$ cat src/rtl/acq_scheduler.sv
// Acquisition search scheduler: sweeps code shifts and doppler groups over a
// tracking channel and keeps the strongest early/prompt/late correlation seen.
module acq_scheduler #(
  parameter int                DOPP_W  = 16,
  parameter int                CS_W    = 11,
  parameter int                I2Q2_W  = 32,
  parameter logic [DOPP_W-1:0] DBI     = 16'd100,
  parameter int                TIMEOUT = 2**20
) (
  input  logic              clk,
  input  logic              reset,
  input  logic              start,
  input  logic              abort,
  input  logic [4:0]        prn_in,
  input  logic [DOPP_W-1:0] dopp_start,
  input  logic [DOPP_W-1:0] dopp_step,
  input  logic [7:0]        num_groups,
  input  logic [CS_W-1:0]   cs_step,
  input  logic [CS_W-1:0]   cs_last,
  input  logic [I2Q2_W-1:0] threshold,
  output logic              chan_reset,
  output logic [4:0]        chan_prn,
  output logic [DOPP_W-1:0] chan_doppler,
  output logic              seek_en,
  output logic [CS_W-1:0]   seek_target,
  input  logic [CS_W-1:0]   code_shift,
  input  logic              i2q2_valid,
  input  logic [I2Q2_W-1:0] i2q2_early,
  input  logic [I2Q2_W-1:0] i2q2_prompt,
  input  logic [I2Q2_W-1:0] i2q2_late,
  output logic              busy,
  output logic              done,
  output logic              found,
  output logic              timeout_err,
  output logic [I2Q2_W-1:0] best_i2q2,
  output logic [DOPP_W-1:0] best_doppler,
  output logic [CS_W-1:0]   best_cs
);

  localparam int               CNT_W    = $clog2(TIMEOUT + 1);
  localparam logic [CNT_W-1:0] CNT_LAST = CNT_W'(TIMEOUT - 1);

  localparam logic [2:0] S_IDLE   = 3'd0;
  localparam logic [2:0] S_SETUP  = 3'd1;
  localparam logic [2:0] S_SEEK   = 3'd2;
  localparam logic [2:0] S_DWELL  = 3'd3;
  localparam logic [2:0] S_EVAL   = 3'd4;
  localparam logic [2:0] S_NEXT   = 3'd5;
  localparam logic [2:0] S_FINISH = 3'd6;

  logic [2:0]        state_q, state_d;
  logic [7:0]        grp_q, grp_d, ng_q, ng_d;
  logic [CS_W-1:0]   cs_q, cs_d, cs_step_q, cs_step_d, cs_last_q, cs_last_d;
  logic [DOPP_W-1:0] dstep_q, dstep_d;
  logic [I2Q2_W-1:0] thr_q, thr_d;
  logic [CNT_W-1:0]  cnt_q, cnt_d;
  logic [I2Q2_W-1:0] e_q, e_d, p_q, p_d, l_q, l_d;
  logic [4:0]        prn_q, prn_d;
  logic [DOPP_W-1:0] dopp_q, dopp_d;
  logic [CS_W-1:0]   seek_target_q;
  logic [I2Q2_W-1:0] best_i2q2_q, best_i2q2_d;
  logic [DOPP_W-1:0] best_dopp_q, best_dopp_d;
  logic [CS_W-1:0]   best_cs_q, best_cs_d;
  logic              found_q, found_d, found_hold_s;
  logic              timeout_q, timeout_d;
  logic              busy_q, done_q, chan_reset_q, seek_en_q;

  logic [I2Q2_W-1:0] sel_val_s;
  logic [DOPP_W-1:0] sel_dopp_s;
  logic [CS_W:0]     cs_sum_s;
  logic [8:0]        grp_inc_s;

  // Tap selection: prompt wins every tie, early beats late on a tie
  always_comb begin
    sel_val_s  = p_q;
    sel_dopp_s = dopp_q;
    if ((e_q > p_q) && (e_q >= l_q)) begin
      sel_val_s  = e_q;
      sel_dopp_s = dopp_q + DBI;
    end else if ((l_q > p_q) && (l_q > e_q)) begin
      sel_val_s  = l_q;
      sel_dopp_s = dopp_q - DBI;
    end else begin
      sel_val_s  = p_q;
      sel_dopp_s = dopp_q;
    end
  end

  // Extra carry bit exposes code-shift overflow when stepping past the top
  always_comb begin
    cs_sum_s  = {1'b0, cs_q} + {1'b0, cs_step_q};
    grp_inc_s = {1'b0, grp_q} + 9'd1;
  end

  // Search sequencing and next-state values for all latched context
  always_comb begin
    state_d      = state_q;
    grp_d        = grp_q;
    ng_d         = ng_q;
    cs_d         = cs_q;
    cs_step_d    = cs_step_q;
    cs_last_d    = cs_last_q;
    dstep_d      = dstep_q;
    thr_d        = thr_q;
    cnt_d        = cnt_q;
    e_d          = e_q;
    p_d          = p_q;
    l_d          = l_q;
    prn_d        = prn_q;
    dopp_d       = dopp_q;
    best_i2q2_d  = best_i2q2_q;
    best_dopp_d  = best_dopp_q;
    best_cs_d    = best_cs_q;
    timeout_d    = timeout_q;
    found_hold_s = found_q;
    case (state_q)
      S_IDLE: begin
        if (start) begin
          prn_d        = prn_in;
          dopp_d       = dopp_start;
          dstep_d      = dopp_step;
          ng_d         = (num_groups == 8'd0) ? 8'd1 : num_groups;
          cs_step_d    = (cs_step == '0) ? CS_W'(1) : cs_step;
          cs_last_d    = cs_last;
          thr_d        = threshold;
          best_i2q2_d  = '0;
          timeout_d    = 1'b0;
          found_hold_s = 1'b0;
          grp_d        = 8'd0;
          cs_d         = '0;
          state_d      = S_SETUP;
        end else begin
          state_d = S_IDLE;
        end
      end
      S_SETUP: begin
        if (abort) begin
          state_d = S_FINISH;
        end else begin
          cnt_d   = '0;
          state_d = S_SEEK;
        end
      end
      S_SEEK: begin
        if (abort) begin
          state_d = S_FINISH;
        end else if (cnt_q == CNT_LAST) begin
          timeout_d = 1'b1;
          state_d   = S_FINISH;
        end else begin
          cnt_d   = cnt_q + CNT_W'(1);
          state_d = (code_shift == seek_target_q) ? S_DWELL : S_SEEK;
        end
      end
      S_DWELL: begin
        if (abort) begin
          state_d = S_FINISH;
        end else if (cnt_q == CNT_LAST) begin
          timeout_d = 1'b1;
          state_d   = S_FINISH;
        end else if (i2q2_valid) begin
          e_d     = i2q2_early;
          p_d     = i2q2_prompt;
          l_d     = i2q2_late;
          state_d = S_EVAL;
        end else begin
          cnt_d   = cnt_q + CNT_W'(1);
          state_d = S_DWELL;
        end
      end
      S_EVAL: begin
        if (abort) begin
          state_d = S_FINISH;
        end else if (sel_val_s > best_i2q2_q) begin
          best_i2q2_d = sel_val_s;
          best_dopp_d = sel_dopp_s;
          best_cs_d   = cs_q;
          state_d     = S_NEXT;
        end else begin
          state_d = S_NEXT;
        end
      end
      S_NEXT: begin
        if (abort) begin
          state_d = S_FINISH;
        end else if (!cs_sum_s[CS_W] && (cs_sum_s[CS_W-1:0] <= cs_last_q)) begin
          cs_d    = cs_sum_s[CS_W-1:0];
          state_d = S_SETUP;
        end else if (grp_inc_s < {1'b0, ng_q}) begin
          cs_d    = '0;
          grp_d   = grp_inc_s[7:0];
          dopp_d  = dopp_q + dstep_q;
          state_d = S_SETUP;
        end else begin
          cs_d    = '0;
          state_d = S_FINISH;
        end
      end
      S_FINISH: begin
        state_d = S_IDLE;
      end
      default: begin
        state_d = S_IDLE;
      end
    endcase
  end

  // Detection verdict is resolved on the way into FINISH so it lines up with done
  always_comb begin
    found_d = (state_d == S_FINISH) ? (!timeout_d && (best_i2q2_d >= thr_q)) : found_hold_s;
  end

  // State, context and registered outputs
  always_ff @(posedge clk or negedge reset) begin
    if (!reset) begin
      state_q       <= S_IDLE;
      grp_q         <= 8'd0;
      ng_q          <= 8'd0;
      cs_q          <= '0;
      cs_step_q     <= '0;
      cs_last_q     <= '0;
      dstep_q       <= '0;
      thr_q         <= '0;
      cnt_q         <= '0;
      e_q           <= '0;
      p_q           <= '0;
      l_q           <= '0;
      prn_q         <= 5'd0;
      dopp_q        <= '0;
      seek_target_q <= '0;
      best_i2q2_q   <= '0;
      best_dopp_q   <= '0;
      best_cs_q     <= '0;
      found_q       <= 1'b0;
      timeout_q     <= 1'b0;
      busy_q        <= 1'b0;
      done_q        <= 1'b0;
      chan_reset_q  <= 1'b0;
      seek_en_q     <= 1'b0;
    end else begin
      state_q      <= state_d;
      grp_q        <= grp_d;
      ng_q         <= ng_d;
      cs_q         <= cs_d;
      cs_step_q    <= cs_step_d;
      cs_last_q    <= cs_last_d;
      dstep_q      <= dstep_d;
      thr_q        <= thr_d;
      cnt_q        <= cnt_d;
      e_q          <= e_d;
      p_q          <= p_d;
      l_q          <= l_d;
      prn_q        <= prn_d;
      dopp_q       <= dopp_d;
      best_i2q2_q  <= best_i2q2_d;
      best_dopp_q  <= best_dopp_d;
      best_cs_q    <= best_cs_d;
      found_q      <= found_d;
      timeout_q    <= timeout_d;
      busy_q       <= (state_d != S_IDLE);
      done_q       <= (state_d == S_FINISH);
      chan_reset_q <= (state_d == S_SETUP);
      seek_en_q    <= (state_d == S_SEEK);
      if (state_d == S_SEEK) begin
        seek_target_q <= cs_d;
      end
    end
  end

  assign chan_reset   = chan_reset_q;
  assign chan_prn     = prn_q;
  assign chan_doppler = dopp_q;
  assign seek_en      = seek_en_q;
  assign seek_target  = seek_target_q;
  assign busy         = busy_q;
  assign done         = done_q;
  assign found        = found_q;
  assign timeout_err  = timeout_q;
  assign best_i2q2    = best_i2q2_q;
  assign best_doppler = best_dopp_q;
  assign best_cs      = best_cs_q;

endmodule

$ cat config.mk
export PLATFORM = ihp-sg13g2
export DESIGN_NAME = acq_scheduler
export DESIGN_NICKNAME = d
export VERILOG_FILES = /design/src/rtl/acq_scheduler.sv
export SDC_FILE = /design/constraint.sdc
export NUM_CORES = 1
export LEC_CHECK = 0
export BUFFER_PORTS_ARGS = -buffer_cell sg13g2_buf_2
export CORE_UTILIZATION = 40
export DETAILED_ROUTE_END_ITERATION = 8
export SYNTH_ARGS = -nofsm -noshare
export SYNTH_HDL_FRONTEND = slang
export SYNTH_SLANG_ARGS = --single-unit
$ cat constraint.sdc
create_clock -name clk -period 3.8 [get_ports clk]
set_input_delay 0.76 -clock clk [delete_from_list [all_inputs] [get_ports clk]]
set_output_delay 0.76 -clock clk [all_outputs]
set_load 0.1 [all_outputs]
$ cat ihp-sg13g2_excerpts/config.mk
# Excerpt of ihp-sg13g2/config.mk
# The design's config.mk overrides what is set with ?=.
export DONT_USE_CELLS += \
sg13g2_lgcp_1 \
sg13g2_sighold \
sg13g2_slgcp_1 \
sg13g2_dfrbp_2
export IO_PLACER_V ?= Metal2
export IO_PLACER_H ?= Metal3
export CORE_MARGIN ?= 17.5
export PLACE_DENSITY ?= 0.65
export MIN_ROUTING_LAYER    ?= Metal2
export MAX_ROUTING_LAYER    ?= Metal5
$ cat ihp-sg13g2_excerpts/tech.lef
# Excerpt of ihp-sg13g2/lef/sg13g2_tech.lef
LAYER Metal2
  TYPE ROUTING ;
  DIRECTION VERTICAL ;
  PITCH 0.48 ;
  WIDTH 0.20 ;
END Metal2
LAYER Metal3
  TYPE ROUTING ;
  DIRECTION HORIZONTAL ;
  PITCH 0.42 ;
  WIDTH 0.20 ;
END Metal3
LAYER Metal4
  TYPE ROUTING ;
  DIRECTION VERTICAL ;
  PITCH 0.48 ;
  WIDTH 0.20 ;
END Metal4
LAYER Metal5
  TYPE ROUTING ;
  DIRECTION HORIZONTAL ;
  PITCH 0.42 ;
  WIDTH 0.20 ;
END Metal5
# Excerpt of ihp-sg13g2/lef/sg13g2_stdcell.lef
SITE CoreSite
  CLASS CORE ;
  SIZE 0.48 BY 3.78 ;
END CoreSite
$ cat ihp-sg13g2_excerpts/setRC.tcl
# Excerpt of ihp-sg13g2/setRC.tcl
# kohm/um and pF/um, for estimates until the routed wires are extracted.
set_layer_rc -layer Metal2 -resistance 2.53519E-03 -capacitance 1.69121E-04
set_layer_rc -layer Metal3 -resistance 1.54329E-03 -capacitance 1.82832E-04
set_layer_rc -layer Metal4 -resistance 6.31424E-04 -capacitance 1.66454E-04
set_layer_rc -layer Metal5 -resistance 6.84051E-04 -capacitance 8.57431E-05
set_wire_rc -signal -resistance 2.07259E-03 -capacitance 1.73072E-04
set_wire_rc -clock -resistance 2.48603E-03 -capacitance 1.44812E-04
$ cat ihp-sg13g2_excerpts/cells.lib
/* An excerpt, not the whole library; the values are those that the flow read. Cells: for some kinds
   of gate, the type with the most total area after synthesis of run 1. It also covers part of the
   worst setup path after synthesis of run 1. Some of that path's arcs have their delay table, with
   only the index points near the path's slews and loads. Of an arc's conditions, only those that
   set its delay on the path are kept. Other cells, attributes and tables are omitted. */
/* ihp-sg13g2/lib/sg13g2_stdcell_typ_1p20V_25C.lib */
library (sg13g2_stdcell_typ_1p20V_25C) {
  delay_model : table_lookup;
  capacitive_load_unit (1,pf);
  leakage_power_unit : "1pW";
  time_unit : "1ns";
  voltage_unit : "1V";
  nom_temperature : 25;
  nom_voltage : 1.2;
  operating_conditions (sg13g2_stdcell_typ_1p20V_25C) {
    process : 1;
    temperature : 25;
    voltage : 1.2;
  }
  lu_table_template (TIMING_DELAY_7x7ds1) {
    variable_1 : input_net_transition;
    variable_2 : total_output_net_capacitance;
  }
  cell (sg13g2_a221oi_1) {
    area : 14.5152;
    pin (Y) {
      direction : "output";
      function : "!((A1*A2)+(B1*B2)+C1)";
      timing () {
        related_pin : "B1";
        timing_sense : negative_unate;
        timing_type : combinational;
        when : "(A1 * !A2 * B2 * !C1)";
        cell_rise (TIMING_DELAY_7x7ds1) {
          index_1 ("0.0186, 0.0966");
          index_2 ("0.001, 0.0234");
          values ( \
            "0.0954356, 0.296232", \
            "0.122105, 0.32595" \
          );
        }
      }
    }
    pin (A1) {
      direction : "input";
      capacitance : 0.00296655;
      rise_capacitance : 0.00294125;
      fall_capacitance : 0.00299185;
    }
    pin (A2) {
      direction : "input";
      capacitance : 0.00300247;
      rise_capacitance : 0.00305076;
      fall_capacitance : 0.00295419;
    }
    pin (B1) {
      direction : "input";
      capacitance : 0.00292453;
      rise_capacitance : 0.00291621;
      fall_capacitance : 0.00293285;
    }
    pin (B2) {
      direction : "input";
      capacitance : 0.00302059;
      rise_capacitance : 0.00308525;
      fall_capacitance : 0.00295594;
    }
    pin (C1) {
      direction : "input";
      capacitance : 0.0028559;
      rise_capacitance : 0.00293337;
      fall_capacitance : 0.00277843;
    }
  }
  cell (sg13g2_and4_1) {
    area : 14.5152;
    pin (X) {
      direction : "output";
      function : "(A*B*C*D)";
      timing () {
        related_pin : "B";
        timing_sense : positive_unate;
        timing_type : combinational;
        cell_rise (TIMING_DELAY_7x7ds1) {
          index_1 ("0.174, 0.3294, 0.6408");
          index_2 ("0.001, 0.0234");
          values ( \
            "0.18056, 0.26552", \
            "0.217087, 0.304998", \
            "0.270831, 0.3647" \
          );
        }
      }
    }
    pin (A) {
      direction : "input";
      capacitance : 0.00236977;
      rise_capacitance : 0.0023564;
      fall_capacitance : 0.00238314;
    }
    pin (B) {
      direction : "input";
      capacitance : 0.00249579;
      rise_capacitance : 0.00253026;
      fall_capacitance : 0.00246131;
    }
    pin (C) {
      direction : "input";
      capacitance : 0.00249119;
      rise_capacitance : 0.00253497;
      fall_capacitance : 0.00244741;
    }
    pin (D) {
      direction : "input";
      capacitance : 0.00249915;
      rise_capacitance : 0.00255237;
      fall_capacitance : 0.00244592;
    }
  }
  cell (sg13g2_buf_16) {
    area : 45.36;
    pin (X) {
      direction : "output";
      function : "A";
      timing () {
        related_pin : "A";
        timing_sense : positive_unate;
        timing_type : combinational;
        cell_fall (TIMING_DELAY_7x7ds1) {
          index_1 ("0.0186, 0.0966");
          index_2 ("0.001, 0.3744, 0.624");
          values ( \
            "0.0631229, 0.12956, 0.165312", \
            "0.100157, 0.167888, 0.203552" \
          );
        }
      }
    }
    pin (A) {
      direction : "input";
      capacitance : 0.0170499;
      rise_capacitance : 0.0173358;
      fall_capacitance : 0.016764;
    }
  }
  cell (sg13g2_dfrbpq_1) {
    area : 48.9888;
    cell_leakage_power : 510.516;
    pin (Q) {
      direction : "output";
      function : "IQ";
    }
    pin (CLK) {
      direction : "input";
      capacitance : 0.00276968;
      rise_capacitance : 0.00296935;
      fall_capacitance : 0.00253673;
    }
    pin (D) {
      direction : "input";
      capacitance : 0.00141962;
      rise_capacitance : 0.00140953;
      fall_capacitance : 0.00142972;
    }
    pin (RESET_B) {
      direction : "input";
      capacitance : 0.00508666;
      rise_capacitance : 0.00509659;
      fall_capacitance : 0.00507838;
    }
    ff (IQ,IQN) {
      clear : "RESET_B'";
      clocked_on : "CLK";
      next_state : "D";
    }
  }
  cell (sg13g2_mux2_1) {
    area : 18.144;
    cell_leakage_power : 246.339;
    pin (X) {
      direction : "output";
      function : "(!S*A0)+(S*A1)";
    }
    pin (A0) {
      direction : "input";
      capacitance : 0.00278055;
      rise_capacitance : 0.00282301;
      fall_capacitance : 0.00273808;
    }
    pin (A1) {
      direction : "input";
      capacitance : 0.00288461;
      rise_capacitance : 0.0029269;
      fall_capacitance : 0.00284232;
    }
    pin (S) {
      direction : "input";
      capacitance : 0.00505031;
      rise_capacitance : 0.00509659;
      fall_capacitance : 0.00500403;
    }
  }
  cell (sg13g2_nand2_1) {
    area : 7.2576;
    cell_leakage_power : 81.2456;
    pin (Y) {
      direction : "output";
      function : "!(A*B)";
    }
    pin (A) {
      direction : "input";
      capacitance : 0.00288593;
      rise_capacitance : 0.00292764;
      fall_capacitance : 0.00284422;
    }
    pin (B) {
      direction : "input";
      capacitance : 0.00297812;
      rise_capacitance : 0.00309603;
      fall_capacitance : 0.0028602;
    }
  }
  cell (sg13g2_nand4_1) {
    area : 10.8864;
    pin (Y) {
      direction : "output";
      function : "!(A*B*C*D)";
      timing () {
        related_pin : "A";
        timing_sense : negative_unate;
        timing_type : combinational;
        cell_fall (TIMING_DELAY_7x7ds1) {
          index_1 ("0.0186, 0.0966, 0.174");
          index_2 ("0.001, 0.0234");
          values ( \
            "0.0571422, 0.23621", \
            "0.0832838, 0.269501", \
            "0.101703, 0.302745" \
          );
        }
      }
    }
    pin (A) {
      direction : "input";
      capacitance : 0.00287103;
      rise_capacitance : 0.00290247;
      fall_capacitance : 0.00283958;
    }
    pin (B) {
      direction : "input";
      capacitance : 0.00301034;
      rise_capacitance : 0.00310698;
      fall_capacitance : 0.00291369;
    }
    pin (C) {
      direction : "input";
      capacitance : 0.00302907;
      rise_capacitance : 0.00313842;
      fall_capacitance : 0.00291972;
    }
    pin (D) {
      direction : "input";
      capacitance : 0.00299934;
      rise_capacitance : 0.00312127;
      fall_capacitance : 0.00287742;
    }
  }
  cell (sg13g2_nor2_1) {
    area : 7.2576;
    pin (Y) {
      direction : "output";
      function : "!(A+B)";
      timing () {
        related_pin : "A";
        timing_sense : negative_unate;
        timing_type : combinational;
        cell_rise (TIMING_DELAY_7x7ds1) {
          index_1 ("0.0186, 0.0966");
          index_2 ("0.001, 0.0234, 0.039");
          values ( \
            "0.0419479, 0.172917, 0.262696", \
            "0.0656106, 0.20404, 0.294121" \
          );
        }
      }
    }
    pin (A) {
      direction : "input";
      capacitance : 0.00304068;
      rise_capacitance : 0.00301218;
      fall_capacitance : 0.00306918;
    }
    pin (B) {
      direction : "input";
      capacitance : 0.00291906;
      rise_capacitance : 0.00299277;
      fall_capacitance : 0.00284534;
    }
  }
  cell (sg13g2_o21ai_1) {
    area : 9.072;
    cell_leakage_power : 126.64;
    pin (Y) {
      direction : "output";
      function : "!((A1+A2)*B1)";
      timing () {
        related_pin : "A2";
        timing_sense : negative_unate;
        timing_type : combinational;
        cell_rise (TIMING_DELAY_7x7ds1) {
          index_1 ("0.0186, 0.0966");
          index_2 ("0.001, 0.0234, 0.039");
          values ( \
            "0.0584838, 0.216364, 0.323736", \
            "0.0878974, 0.251992, 0.359716" \
          );
        }
      }
    }
    pin (A1) {
      direction : "input";
      capacitance : 0.00337155;
      rise_capacitance : 0.00346418;
      fall_capacitance : 0.00327892;
    }
    pin (A2) {
      direction : "input";
      capacitance : 0.0033406;
      rise_capacitance : 0.00352754;
      fall_capacitance : 0.00315366;
    }
    pin (B1) {
      direction : "input";
      capacitance : 0.00320963;
      rise_capacitance : 0.00329962;
      fall_capacitance : 0.00311964;
    }
  }
}
Word-level counts from Yosys, hierarchy flattened
Cells that the tools add are included.

Reduce and logical (&&, ||, !) cells: 21. Mux-type cells: 51. $lt $le $gt $ge: 8. Add/subtract/negate cells: 6. Eq/ne operators: 20. Bitwise gates (word level): 2.

Operators by type and width (number): 2-to-1 mux 32 bit (5); greater-than comparator 32 bit (4); 2-to-1 mux 21 bit (6); 2-to-1 mux 16 bit (6); greater-or-equal comparator 32 bit (2); one-hot mux 32 bit (2 select lines) (1); one-hot mux 21 bit (3 select lines) (1); 2-to-1 mux 11 bit (4); 2-to-1 mux 8 bit (5); one-hot mux 16 bit (2 select lines) (1); 2-to-1 mux 3 bit (9); one-hot mux 11 bit (2 select lines) (1); adder 21 x 1 -> 21 bit, second input constant (1); equality test 21 x 20 -> 1 bit, second input constant (1); != test 2 bit, second input constant (10); one-hot mux 3 bit (6 select lines) (1); adder 16 bit (1); adder 16 x 7 -> 16 bit, second input constant (1); one-hot mux 8 bit (2 select lines) (1); subtractor 16 x 7 -> 16 bit, second input constant (1); adder 11 x 11 -> 12 bit (1); equality test 11 bit (1); less-or-equal comparator 11 bit (1); zero test 11 bit (1); 21 further kinds (42).

Input bits: 211. Bits in registers: 314. Word-level logic and storage cells: 132.

Logic depth before layout (Yosys ltp)
Gate-level depths: netlist of run 1.

Depth after elaboration: 11. Depth in mapped cells: 32. Depth with buffers taken out: 22.

Least setup slack after synthesis of run 1
No wires, ideal clock.

Path kind: register -> register. Start: reg e_q[30]. End: reg found_q (netlist: found). Data required time: 3.676 ns. Stages on the path, launching flop included: 32. Clock period less this slack: 3.603 ns. Library setup time: 0.124 ns. Arrival: 3.478 ns. Setup slack: 0.197 ns. Cell sequence: dfrbpq_1 > buf_8 > or2_1 > a221oi_1 > and4_1 > buf_2 > nand4_1 > nor2_1 > a221oi_1 > buf_8 > buf_16 > buf_16 > buf_16 > and3_1 > or4_1 > buf_2 > nand4_1 > nand3_1 > nor4_1 > a22oi_1 > a221oi_1 > buf_8 > nand3_1 > buf_8 > nand2_2 > buf_16 > mux2_1 > a221oi_1 > nand2_1 > o21ai_1 > and4_1 > o21ai_1.

Word-level cells in the longest chain between the ends: 11. Elaborated cells between the ends (all ways): 14.

Ends and longest elaborated chain: from (decl) (line 57) `logic [I2Q2_W-1:0] e_q, e_d, p_q, p_d, l_q, l_d;`; from (signal assigned) (line 225) `e_q <= '0;`; from (signal assigned) (line 250) `e_q <= e_d;`; greater-than comparator 32 bit (line 80) `end else if ((l_q > p_q) && (l_q > e_q)) begin`; logical AND 1 bit (line 80); 2-to-1 mux 32 bit (line 80); 2-to-1 mux 32 bit (*) (line 77) `if ((e_q > p_q) && (e_q >= l_q)) begin`; greater-than comparator 32 bit (line 174) `end else if (sel_val_s > best_i2q2_q) begin`; 2-to-1 mux 32 bit (*) (line 174); 2-to-1 mux 32 bit (*) (line 172) `if (abort) begin`; one-hot mux 32 bit (2 select lines) (*) (line 116) `case (state_q)`; named net best_i2q2_d[5] (line 61) `logic [I2Q2_W-1:0] best_i2q2_q, best_i2q2_d;`; greater-or-equal comparator 32 bit (*) (line 210) `found_d = (state_d == S_FINISH) ? (!timeout_d && (best_i2q2_d >= thr_q)) : found_hold_s;`; logical AND 1 bit (*) (line 210); 2-to-1 mux 1 bit (*) (line 210); to (signal assigned) (line 258) `found_q <= found_d;`; to (decl) (line 64) `logic found_q, found_d, found_hold_s;`.

Mark *: on every way through the listed nets, which the timed path passes. The rest lies on a longest branch. A chain may end at the register's enable or synchronous reset.

Worst setup path after layout of run 1
Start: reg l_q[30]. End: reg found_q (netlist: found).

Word-level cells in the longest chain between the ends: 11. Elaborated cells between the ends (all ways): 14.

Ends and longest elaborated chain: from (decl) (line 57); from (signal assigned) (line 252) `l_q <= l_d;`; greater-than comparator 32 bit (line 80); logical AND 1 bit (line 80); 2-to-1 mux 32 bit (line 80); 2-to-1 mux 32 bit (*) (line 77); greater-than comparator 32 bit (line 174); 2-to-1 mux 32 bit (*) (line 174); 2-to-1 mux 32 bit (*) (line 172); one-hot mux 32 bit (2 select lines) (*) (line 116); named net best_i2q2_d[24] (line 61); greater-or-equal comparator 32 bit (*) (line 210); logical AND 1 bit (*) (line 210); 2-to-1 mux 1 bit (*) (line 210).

Marks and branches as above.

Use of the excerpt's cells after synthesis of run 1
Cells by type: dfrbpq_1 (number 314, area of all instances 15382.5 µm²); o21ai_1 (number 294, area of all instances 2667.2 µm²); mux2_1 (number 137, area of all instances 2485.7 µm²); nand2_1 (number 216, area of all instances 1567.6 µm²); a221oi_1 (number 83, area of all instances 1204.8 µm²); nor2_1 (number 139, area of all instances 1008.8 µm²); nand4_1 (number 43, area of all instances 468.1 µm²); buf_16 (number 7, area of all instances 317.5 µm²); and4_1 (number 21, area of all instances 304.8 µm²); types not in the excerpt (31) (number 1386, area of all instances 14285.8 µm²); all cells (number 2640, area of all instances 39692.8 µm²).

Worst setup path after synthesis of run 1, arc by arc
No wires, ideal clock.

Path kind: register -> register. Launch clock arrival: 0.0000 ns.

Arcs: dfrbpq_1 (timing arc CLK to Q, edge in and out rise to fall, slew at the input 0.0000 ns, load 0.0084 pF, cell delay 0.1635 ns); buf_8 (timing arc A to X, edge in and out fall to fall, slew at the input 0.0358 ns, load 0.0229 pF, cell delay 0.0790 ns); or2_1 (timing arc A to X, edge in and out fall to fall, slew at the input 0.0248 ns, load 0.0030 pF, cell delay 0.1007 ns); a221oi_1 (timing arc B2 to Y, edge in and out fall to rise, slew at the input 0.0279 ns, load 0.0088 pF, cell delay 0.1801 ns); and4_1 (timing arc B to X, edge in and out rise to rise, slew at the input 0.1778 ns, load 0.0027 pF, cell delay 0.1878 ns); buf_2 (timing arc A to X, edge in and out rise to rise, slew at the input 0.0407 ns, load 0.0089 pF, cell delay 0.0788 ns); nand4_1 (timing arc A to Y, edge in and out rise to fall, slew at the input 0.0312 ns, load 0.0031 pF, cell delay 0.0780 ns); nor2_1 (timing arc A to Y, edge in and out fall to rise, slew at the input 0.0820 ns, load 0.0062 pF, cell delay 0.0928 ns); a221oi_1 (timing arc B2 to Y, edge in and out rise to fall, slew at the input 0.0747 ns, load 0.0084 pF, cell delay 0.1047 ns); buf_8 (timing arc A to X, edge in and out fall to fall, slew at the input 0.0962 ns, load 0.0362 pF, cell delay 0.1126 ns); buf_16 (timing arc A to X, edge in and out fall to fall, slew at the input 0.0314 ns, load 0.0516 pF, cell delay 0.0783 ns); buf_16 (timing arc A to X, edge in and out fall to fall, slew at the input 0.0260 ns, load 0.0430 pF, cell delay 0.0741 ns); [8 not listed]; a221oi_1 (timing arc B1 to Y, edge in and out fall to rise, slew at the input 0.0639 ns, load 0.0087 pF, cell delay 0.1806 ns); buf_8 (timing arc A to X, edge in and out rise to rise, slew at the input 0.1772 ns, load 0.0431 pF, cell delay 0.1362 ns); nand3_1 (timing arc B to Y, edge in and out rise to fall, slew at the input 0.0415 ns, load 0.0084 pF, cell delay 0.1066 ns); buf_8 (timing arc A to X, edge in and out fall to fall, slew at the input 0.0952 ns, load 0.0237 pF, cell delay 0.1076 ns); nand2_2 (timing arc B to Y, edge in and out fall to rise, slew at the input 0.0270 ns, load 0.0275 pF, cell delay 0.0664 ns); buf_16 (timing arc A to X, edge in and out rise to rise, slew at the input 0.0698 ns, load 0.0507 pF, cell delay 0.0906 ns); mux2_1 (timing arc S to X, edge in and out rise to fall, slew at the input 0.0288 ns, load 0.0044 pF, cell delay 0.1529 ns); a221oi_1 (timing arc A2 to Y, edge in and out fall to rise, slew at the input 0.0395 ns, load 0.0031 pF, cell delay 0.1454 ns); nand2_1 (timing arc B to Y, edge in and out rise to fall, slew at the input 0.1095 ns, load 0.0032 pF, cell delay 0.0725 ns); o21ai_1 (timing arc A2 to Y, edge in and out fall to rise, slew at the input 0.0535 ns, load 0.0026 pF, cell delay 0.0828 ns); and4_1 (timing arc D to X, edge in and out rise to rise, slew at the input 0.0672 ns, load 0.0035 pF, cell delay 0.1662 ns); o21ai_1 (timing arc A1 to Y, edge in and out rise to fall, slew at the input 0.0411 ns, load 0.0014 pF, cell delay 0.0560 ns).

Arrival: 3.4780 ns. Data required time: 3.6755 ns. Setup slack: 0.1975 ns.

==> flow_summary.ini, run 1 <==
[layout]
n_antenna_cell = 0
nNetsFinal = 3611
syn2layout_area_growth_pct = 21.1
fill_cells = 5751
drive_gt1_share_pct = 17.7
regArea_um2 = 15400
post-route-util_pct = 49.3
multi_input_area_um2 = 20200

[clock_tree]
clk_pin_slew_ns = 0.03
cts_tree = built
root_buffer = buf_16
clock_path_buffers = 3
cts_buffers = 49
clkSinkCount = 314
htreeDepth = 3
clk_latency_ns = 0.30
cts.hold.buffers_added = 0

[global_routing]
grt_pass1_wl_um = 157000
grt.total_usage_pct = 10.9
grt_max_degree = 9
antenna_found_initial = 1
overflow = 0
grt_pass1_vias = 21500

[timing]
finalHoldViolations = 0
setup_viol = 8
slew_headroom_pct = 83.9
drv_fanout = 0
fmaxAchievable_mhz = 237
slew_viol_final = 0
clock_skew_ns = 0.0294
worst_slack_ns = -0.416
worst_pin_slew_ns = 0.404
whs_ns = 0.282
fin_crit_sh_pct = 111
min_period_ns = 4.22
rsz0062_at_grt = yes

[status]
violations = negative setup slack
status = finished, violations left

[synthesis]
seq_area_frac_synth_pct = 38.8
ys_types = 40
ys_ff_latch = 314
synth_top_area_share_pct = 38.8
yosysTopAreaCell = dfrbpq_1
synth_ff_type = dfrbpq_1
synth.yosys.warnings = 1
ys_top_cells_by_area = dfrbpq_1, o21ai_1, mux2_1
synth_area_per_cell_um2 = 15.0
syn_nets = 2851
syn_inst = 2640
synth_area_um2 = 39700

[critical_path]
cp_data_arrival_time_ns = 4.36
crit_slowest_cell = or4_1
cp-end-kind = flip-flop
r2r_slack_ns = -0.42
r2r-end = found$_DFFE_PN0P_
critPathMaxFanout = 8
reg2reg_from = l_q[30]$_DFFE_PN0P_
endpoint = found$_DFFE_PN0P_
r2r_cells = 31
critPathMostFrequentCell = buf_8
crit_path_max_incr_delay_ns = 0.26
startpoint = l_q[30]$_DFFE_PN0P_
critical_path_class = reg2reg
crit_path_start_kind = flip-flop
crit_required_ns = 3.94

[drt]
dr_wl_metal4_um = 7040
drtIter0Drc = 1607
viasPerCell = 6.49
ant_nets = 0
drc_errors = 0
wl_metal3_um = 45400
vias = 22100
drt_first_pass_iters = 5
drt-total-wl_um = 106000
wl_per_cell_um = 31.2
wirelength_metal2_um = 53500

[floorplanning]
tapCellCount = 0
die_x_um = 350
core_area_um2 = 97500
die_y_um = 350
initial_core_util_pct = 40.7
row_count = 82
num_io_pins = 308
die_area_um2 = 123000

[placement]
port_buffers = 307
dp_hpwl_um = 86500
place_congestion = 0.554
dpl_worst_slack_ns = -0.629

[job]
maxCapViolCount = 0

[power_and_ir_drop]
p_leak_nw = 3380
p_per_area_nw_per_um2 = 503
totalPowerFinal_mw = 24.2
worst_ir_drop_vdd_mv = 23.1

[min_path]
min_path_type = reg2reg
[power breakdown]
part	switching [mW]	internal [mW]
clock network	1.04	1.91
registers	0.971	6.40
logic	7.90	5.94
total	9.91	14.3
[cell type report]
cell class | count | area share (%)
multi-input cells | 1842 | 42.0
flip-flops and latches | 314 | 32.0
repair buffers | 1045 | 19.6
clock buffers | 50 | 4.72
inverters | 148 | 1.70
[layout by cell type (no fill, tap or decap), types with 43 or more instances in the layout]
master / synthesis / routed
buf_1: 180 / 575
buf_2: 86 / 409
dfrbpq_1: 314 / 305
o21ai_1: 294 / 294
nand2_1: 216 / 205
inv_1: 146 / 144
nor2_1: 139 / 136
mux2_1: 137 / 136
nand3_1: 102 / 102
xnor2_1: 89 / 89
a21oi_1: 88 / 86
a221oi_1: 83 / 83
nand2b_1: 77 / 77
a22oi_1: 70 / 70
and3_1: 69 / 69
buf_16: 7 / 60
and2_1: 59 / 58
xor2_1: 51 / 51
nor2b_1: 44 / 44
nor4_1: 54 / 44
nand4_1: 43 / 43
[how the worst min path moves through the flow]
| stage | from | to | slack (ns) | depth (start not counted) |
|---|---|---|---|---|
| detailed placement | cnt_q[19]$_DFFE_PN0P_ | cnt_q[19]$_DFFE_PN0P_ | 0.27 | 2 |
| global placement | cnt_q[19]$_DFFE_PN0P_ | cnt_q[19]$_DFFE_PN0P_ | 0.27 | 2 |
| floorplan | cnt_q[19]$_DFFE_PN0P_ | cnt_q[19]$_DFFE_PN0P_ | 0.26 | 2 |
| global route | best_doppler[5]$_DFFE_PN0P_ | best_doppler[5]$_DFFE_PN0P_ | 0.30 | 2 |
| finish | best_doppler[10]$_DFFE_PN0P_ | best_doppler[10]$_DFFE_PN0P_ | 0.28 | 2 |
| CTS | cnt_q[19]$_DFFE_PN0P_ | cnt_q[19]$_DFFE_PN0P_ | 0.28 | 2 |
[routing by layer]
| layer | global-route usage, % | up-vias | part of all wire (%) |
|---|---|---|---|
| Metal1 | - | 10900 | - |
| Metal2 | 27.2 | 10200 | 50 |
| Metal3 | 17.0 | 947 | 43 |
| Metal4 | 0.553 | 9 | 6.6 |
| Metal5 | 0 | - | 0.068 |
[state kept, by name, summed over array words and instances (netlist names), 5 cells and up]
register / count
best_i2q2: 32
e_q: 32
l_q: 32
p_q: 32
thr_q: 32
cnt_q: 21
best_doppler: 16
chan_doppler: 16
dstep_q: 16
best_cs: 11
cs_last_q: 11
cs_q: 11
cs_step_q: 11
seek_target: 11
grp_q: 8
ng_q: 8
chan_prn: 5
[metrics by stage]
| stage | std cells | setup TNS [ns] | area [um2] |
|---|---|---|---|
| floorplan | 2640 | 0 | 39700 |
| global placement | 3267 | -3.32 | 44200 |
| detailed placement | 3270 | -12.80 | 44200 |
| CTS | 3359 | -0.416 | 47100 |
| global route | 3399 | -8.11 | 48100 |
| finish | 3399 | -0.746 | 48100 |
[critical path: cells and delay by family, from the launching register on]
family	cells	cell delay [ns]
AND/OR/NAND/NOR	13	1.87
buffers and inverters	11	1.01
AO/OA/AOI/OAI	5	0.62
XOR/XNOR	2	0.35
flip-flops	1	0.19
[logic make-up after synthesis]
family	share of synthesized area (%)
compound gates	15.1
xor+xnor	5.12
buf+inv	10.9
flops	38.8
mux	6.31
simple gates	23.7
[synthesized netlist by cell type (9+ instances only)]
cell type	number
nand2b_1	77
nand3_1	102
mux2_1	137
nor2b_1	44
and3_1	69
nor3_1	46
nor4_2	22
nor2_1	139
buf_8	24
a21oi_1	88
or3_1	9
nor4_1	54
dfrbpq_1	314
xnor2_1	89
nand4_1	43
xor2_1	51
nand3b_1	15
a22oi_1	70
o21ai_1	294
and2_1	59
inv_1	146
or4_1	35
a221oi_1	83
and4_1	21
a21o_1	42
buf_4	39
buf_1	180
or2_1	23
nand2_1	216
buf_2	86
[what timing repair did]
action	in CTS	in global routing
setup buffers	40	47
pin swaps	58	81
setup endpoints to repair	51	64
resized for setup	53	97
Power figures use the tool's default switching activity.
==> run 2, diff against run 1 <==
--- a/config.mk
+++ b/config.mk
@@ -8,6 +8,7 @@
 export BUFFER_PORTS_ARGS = -buffer_cell sg13g2_buf_2
 export CORE_UTILIZATION = 40
 export DETAILED_ROUTE_END_ITERATION = 8
+export REMOVE_ABC_BUFFERS = 1
 export SYNTH_ARGS = -nofsm -noshare
 export SYNTH_HDL_FRONTEND = slang
 export SYNTH_SLANG_ARGS = --single-unit
==> constraint.sdc (replaced) <==
create_clock -name clk -period 3.8 [get_ports clk]
set_input_delay 0.76 -clock clk [delete_from_list [all_inputs] [get_ports clk]]
set_output_delay 0.76 -clock clk [all_outputs]
set_load 0.005 [all_outputs]
==> run 2 against run 1 <==
- the flow still finishes with violations (negative setup slack)
- first-iteration DRC count is 3.2% lower
- register-to-register slack better by 0.099 ns
- global-route usage is 0.13 points lower
- final cell count is 0.24% lower
- worst hold slack better by 0.0030 ns
- count of clock-buffer cells in the layout stayed put
- highest routed layer unchanged
- non-clock buffer count is 9 lower
- critical path type unchanged
- die area stayed put
- cell area is 0.33% lower
- critical path depth is 3 higher
- sequential share of layout area is 0.092 points higher
- clock skew is 0.020 ns lower
==> flow_summary.ini, run 2 (synthesis results as in run 1) <==
[global_routing]
grt.total_usage_pct = 10.8
overflow = 0
grt_pass1_vias = 21700
antenna_found_initial = 0
grt_pass1_wl_um = 156000
grt_max_degree = 9

[clock_tree]
htreeDepth = 3
cts_buffers = 49
cts.hold.buffers_added = 0
clkSinkCount = 314
root_buffer = buf_16
cts_tree = built
clock_path_buffers = 3
clk_pin_slew_ns = 0.03
clk_latency_ns = 0.28

[drt]
wl_per_cell_um = 30.9
routed.top_layer = Metal5
drc_errors = 0
wl_metal3_um = 44800
dr_wl_metal4_um = 6280
drt_first_pass_iters = 5
drtIter0Drc = 1555
wirelength_metal2_um = 53600
vias = 22100
ant_nets = 0
viasPerCell = 6.51
drt-total-wl_um = 105000

[floorplanning]
num_io_pins = 308
core_area_um2 = 97500
row_count = 82
tapCellCount = 0
initial_core_util_pct = 40.7
die_x_um = 350
die_area_um2 = 123000
die_y_um = 350

[placement]
port_buffers = 307
place_congestion = 0.583
dp_hpwl_um = 85900

[layout]
nNetsFinal = 3602
n_antenna_cell = 0
syn2layout_area_growth_pct = 20.7
layout_common_cells = buf_1, buf_2, dfrbpq_1
layout_commonest_cell = buf_1
drive_gt1_share_pct = 16.9

[timing]
slew_viol_final = 0
fin_crit_sh_pct = 108
fin_setup_tns_ns = -0.317
clock_skew_ns = 0.00923
finalHoldViolations = 0
drv_fanout = 0
setup_viol = 1
rsz0062_at_grt = yes
worst_slack_ns = -0.317
slew_headroom_pct = 82.3
min_period_ns = 4.12
worst_pin_slew_ns = 0.443
fmaxAchievable_mhz = 243

[critical_path]
critPathMaxFanout = 8
crit_path_max_incr_delay_ns = 0.24
crit_slowest_cell = and4_2
crit_required_ns = 3.95
critical_path_class = reg2reg
cp-end-kind = flip-flop
crit_path_start_kind = flip-flop
cp_data_arrival_time_ns = 4.27
critPathMostFrequentCell = buf_1

[min_path]
min_path_type = reg2reg

[status]
status = finished, violations left
violations = negative setup slack

[job]
maxCapViolCount = 0
[run 2: changes by cell type in the layout (fill, tap and decap cells not counted), moves of 2 or more]
cell      delta
buf_1       +12
buf_2       -21
buf_4        +6
buf_8        -7
dfrbpq_1     +4
dfrbpq_2     -4
inv_1        +2
nor2_1       +2
nor2_2       -2
[run 2: layer usage]
layer | vias to the layer above | track usage, %
Metal5 | - | 0
Metal1 | 10900 | -
Metal4 | 6 | 0.899
Metal2 | 10300 | 26.7
Metal3 | 851 | 16.6
[run 2: area by class of cell]
| type | instances | area, um2 |
|---|---|---|
| sequential | 314 | 15400 |
| clock inverter | 1 | 5.44 |
| inverter | 148 | 815 |
| multi-input combinational | 1842 | 20200 |
| fill | 5669 | 49600 |
| timing repair buffer | 1036 | 9260 |
| clock buffer | 50 | 2270 |
[run 2: final timing paths]
path	slack (ns)	to	start	depth (start not counted)
worst max register to register	-0.32	found$_DFFE_PN0P_	l_q[30]$_DFFE_PN0P_	34
max in group asynchronous	2.00	p_q[10]$_DFFE_PN0P_	reset	5
min in group asynchronous	0.83	chan_prn[0]$_DFFE_PN0P_	reset	1
worst min-delay path	0.28	best_doppler[5]$_DFFE_PN0P_	best_doppler[5]$_DFFE_PN0P_	2
worst max-delay path	-0.32	found$_DFFE_PN0P_	l_q[30]$_DFFE_PN0P_	34
worst min register to register	0.28	best_doppler[5]$_DFFE_PN0P_	best_doppler[5]$_DFFE_PN0P_	2
[run 2: timing repair]
item | 4_1_cts | 5_1_grt
pin swaps | 41 | 55
setup buffers | 34 | 30
setup endpoints to repair | 21 | 60
endpoints found under the hold margin | 0 | 0
gates resized for setup | 35 | 85
[run 2: worst max-delay path: cells and delay by family, from the launching register on]
family / cells / cell delay [ns]
simple gates: 13 / 1.70
buf+inv: 15 / 1.32
compound gates: 6 / 0.73
flops: 1 / 0.20
[run 2: metrics by stage]
step           instance area, um2  worst slack [ns]  hold slack (ns)  cells  utilization [%]
2_1_floorplan               36200             -3.74            0.261   2304                -
3_3_place_gp                44300            -0.363            0.272   3278             45.4
3_5_place_dp                44300            -0.453            0.278   3278             45.4
4_1_cts                     47000            -0.277            0.286   3363             48.2
5_1_grt                     47900            -0.620            0.296   3391             49.1
6_report                    47900            -0.317            0.285   3391             49.1
Power of run 2 is left out: the tool's default activity adds up to more than one toggle a clock period on the data nets, which glitch-free logic cannot reach.
==> run 3, diff against run 2 <==
--- a/config.mk
+++ b/config.mk
@@ -5,8 +5,9 @@
 export SDC_FILE = /design/constraint.sdc
 export NUM_CORES = 1
 export LEC_CHECK = 0
-export BUFFER_PORTS_ARGS = -buffer_cell sg13g2_buf_2
+export BUFFER_PORTS_ARGS = -buffer_cell sg13g2_buf_1
 export CORE_UTILIZATION = 40
+export CTS_CLUSTER_DIAMETER = 120
 export DETAILED_ROUTE_END_ITERATION = 8
 export REMOVE_ABC_BUFFERS = 1
 export SYNTH_ARGS = -nofsm -noshare
==> constraint.sdc (replaced) <==
create_clock -name clk -period 4 [get_ports clk]
set_input_delay 0.8 -clock clk [delete_from_list [all_inputs] [get_ports clk]]
set_output_delay 0.8 -clock clk [all_outputs]
set_load 0.005 [all_outputs]
==> run 3 against run 2 <==
- the run still ends with negative setup slack unresolved
- maximum frequency down 4.0%
- die area unchanged
- register-to-register slack better by 0.03 ns
- global-route usage down 0.074 points
- worst hold slack worse by 0.00089 ns
- flip-flop and latch count unchanged
- sequential share of layout area up 1.1 points
- via count down 2.3%
- first-iteration DRC count up 10%
- highest routed layer unchanged
==> flow_summary.ini, run 3 (synthesis results as in run 1) <==
[clock_tree]
clk_latency_ns = 0.29
clk_pin_slew_ns = 0.02
cts_buffers = 51
cts.hold.buffers_added = 0
htreeDepth = 3
cts_tree = built
root_buffer = buf_16
clock_path_buffers = 3
clkSinkCount = 314

[critical_path]
cp-end-kind = flip-flop
crit_required_ns = 4.14
startpoint = e_q[29]$_DFFE_PN0P_
critPathMostFrequentCell = nand4_1
crit_slowest_cell = nand4_1
cp_data_arrival_time_ns = 4.43
crit_path_max_incr_delay_ns = 0.26
cpLargestDelayFamily = simple AND/OR/NAND/NOR gates
critical_path_class = reg2reg
crit_path_start_kind = flip-flop
worst-path-buf-inv = 8
critPathMaxFanout = 8
reg2reg_from = e_q[29]$_DFFE_PN0P_

[timing]
setup_viol = 1
whs_ns = 0.284
rsz0062_at_grt = yes
finalHoldViolations = 0
fin_crit_sh_pct = 107
clock_skew_ns = 0.0154
drv_fanout = 0
min_period_ns = 4.29
slew_viol_final = 0
worst_slack_ns = -0.287
slew_headroom_pct = 80.4
worst_pin_slew_ns = 0.492
fmaxAchievable_mhz = 233

[layout]
fill_cells = 5773
layout_common_cells = buf_1, dfrbpq_1, o21ai_1
drive_gt1_share_pct = 7.37
syn2layout_area_growth_pct = 16.8
nNetsFinal = 3473
post-route-util_pct = 47.6
layout_commonest_cell = buf_1
instances_no_fill = 3272
n_antenna_cell = 0
final_area_um2 = 46400

[drt]
vias = 21600
ant_nets = 0
drtIter0Drc = 1715
wl_per_cell_um = 31.7
drt-total-wl_um = 104000
drt_first_pass_iters = 5
viasPerCell = 6.60
drc_errors = 0

[min_path]
min_path_type = reg2reg
holdCritStartpoint = best_cs[5]$_DFFE_PN0P_

[floorplanning]
die_y_um = 350
initial_core_util_pct = 40.7
die_area_um2 = 123000
num_io_pins = 308
row_count = 82
tapCellCount = 0
die_x_um = 350
core_area_um2 = 97500

[placement]
dp_cells = 3149
dp_hpwl_um = 85100
place_congestion = 0.568
port_buffers = 307
place_area_um2 = 42800

[global_routing]
antenna_found_initial = 0
grt.total_usage_pct = 10.7
grt_pass1_vias = 21100
grt_pass1_wl_um = 154000
overflow = 0
grt_max_degree = 9

[status]
violations = negative setup slack
status = finished, violations left

[job]
maxCapViolCount = 0
run 3: per-stage QoR:
step / setup TNS [ns] / setup WS [ns]
2_1_floorplan: -272.39 / -3.54
3_3_place_gp: -1.11 / -0.305
3_5_place_dp: -2.50 / -0.452
4_1_cts: -0.197 / -0.197
5_1_grt: -0.620 / -0.587
6_report: -0.287 / -0.287
run 3: repair_timing:
| item | 4_1_cts | 5_1_grt |
|---|---|---|
| resized for setup | 34 | 22 |
| endpoints found under the setup margin | 20 | 56 |
| hold endpoints to repair | 0 | 0 |
| pin swaps | 47 | 36 |
| setup buffers | 49 | 14 |
run 3: final timing paths:
check	slack [ns]	cells past startpoint	to
min in group asynchronous	0.97	1	cs_step_q[4]$_DFFE_PN0P_
min reg2reg	0.28	2	best_cs[5]$_DFFE_PN0P_
min	0.28	2	best_cs[5]$_DFFE_PN0P_
max	-0.29	29	found$_DFFE_PN0P_
max reg2reg	-0.29	29	found$_DFFE_PN0P_
max in group asynchronous	2.04	5	e_q[16]$_DFFE_PN0P_
run 3: worst register-to-register path, delay by kind of cell, from the launching register on:
kind	cells	stage delay (ns)
buffers and inverters	8	0.74
AND/OR/NAND/NOR	16	2.52
XOR/XNOR	2	0.27
AO/OA/AOI/OAI	3	0.36
flip-flops	1	0.25
run 3: metal layers:
| layer | routed length (um) | vias up | part of all wire (%) | GRT usage (%) |
|---|---|---|---|---|
| Metal3 | 44700 | 962 | 43 | 16.7 |
| Metal1 | - | 10700 | - | - |
| Metal5 | 103 | - | 0.099 | 0 |
| Metal2 | 52300 | 9940 | 50 | 26.4 |
| Metal4 | 6770 | 15 | 6.5 | 0.783 |
run 3: area by class of cell:
cell class	instances	area, um2	area share, %
multi-input combinational	1842	20100	43.4
sequential	314	15400	33.2
timing repair buffer	905	7310	15.8
clock buffer	62	2750	5.92
inverter	148	809	1.75
clock inverter	1	5.44	0.0117
Power of run 3 is left out for the same reason.
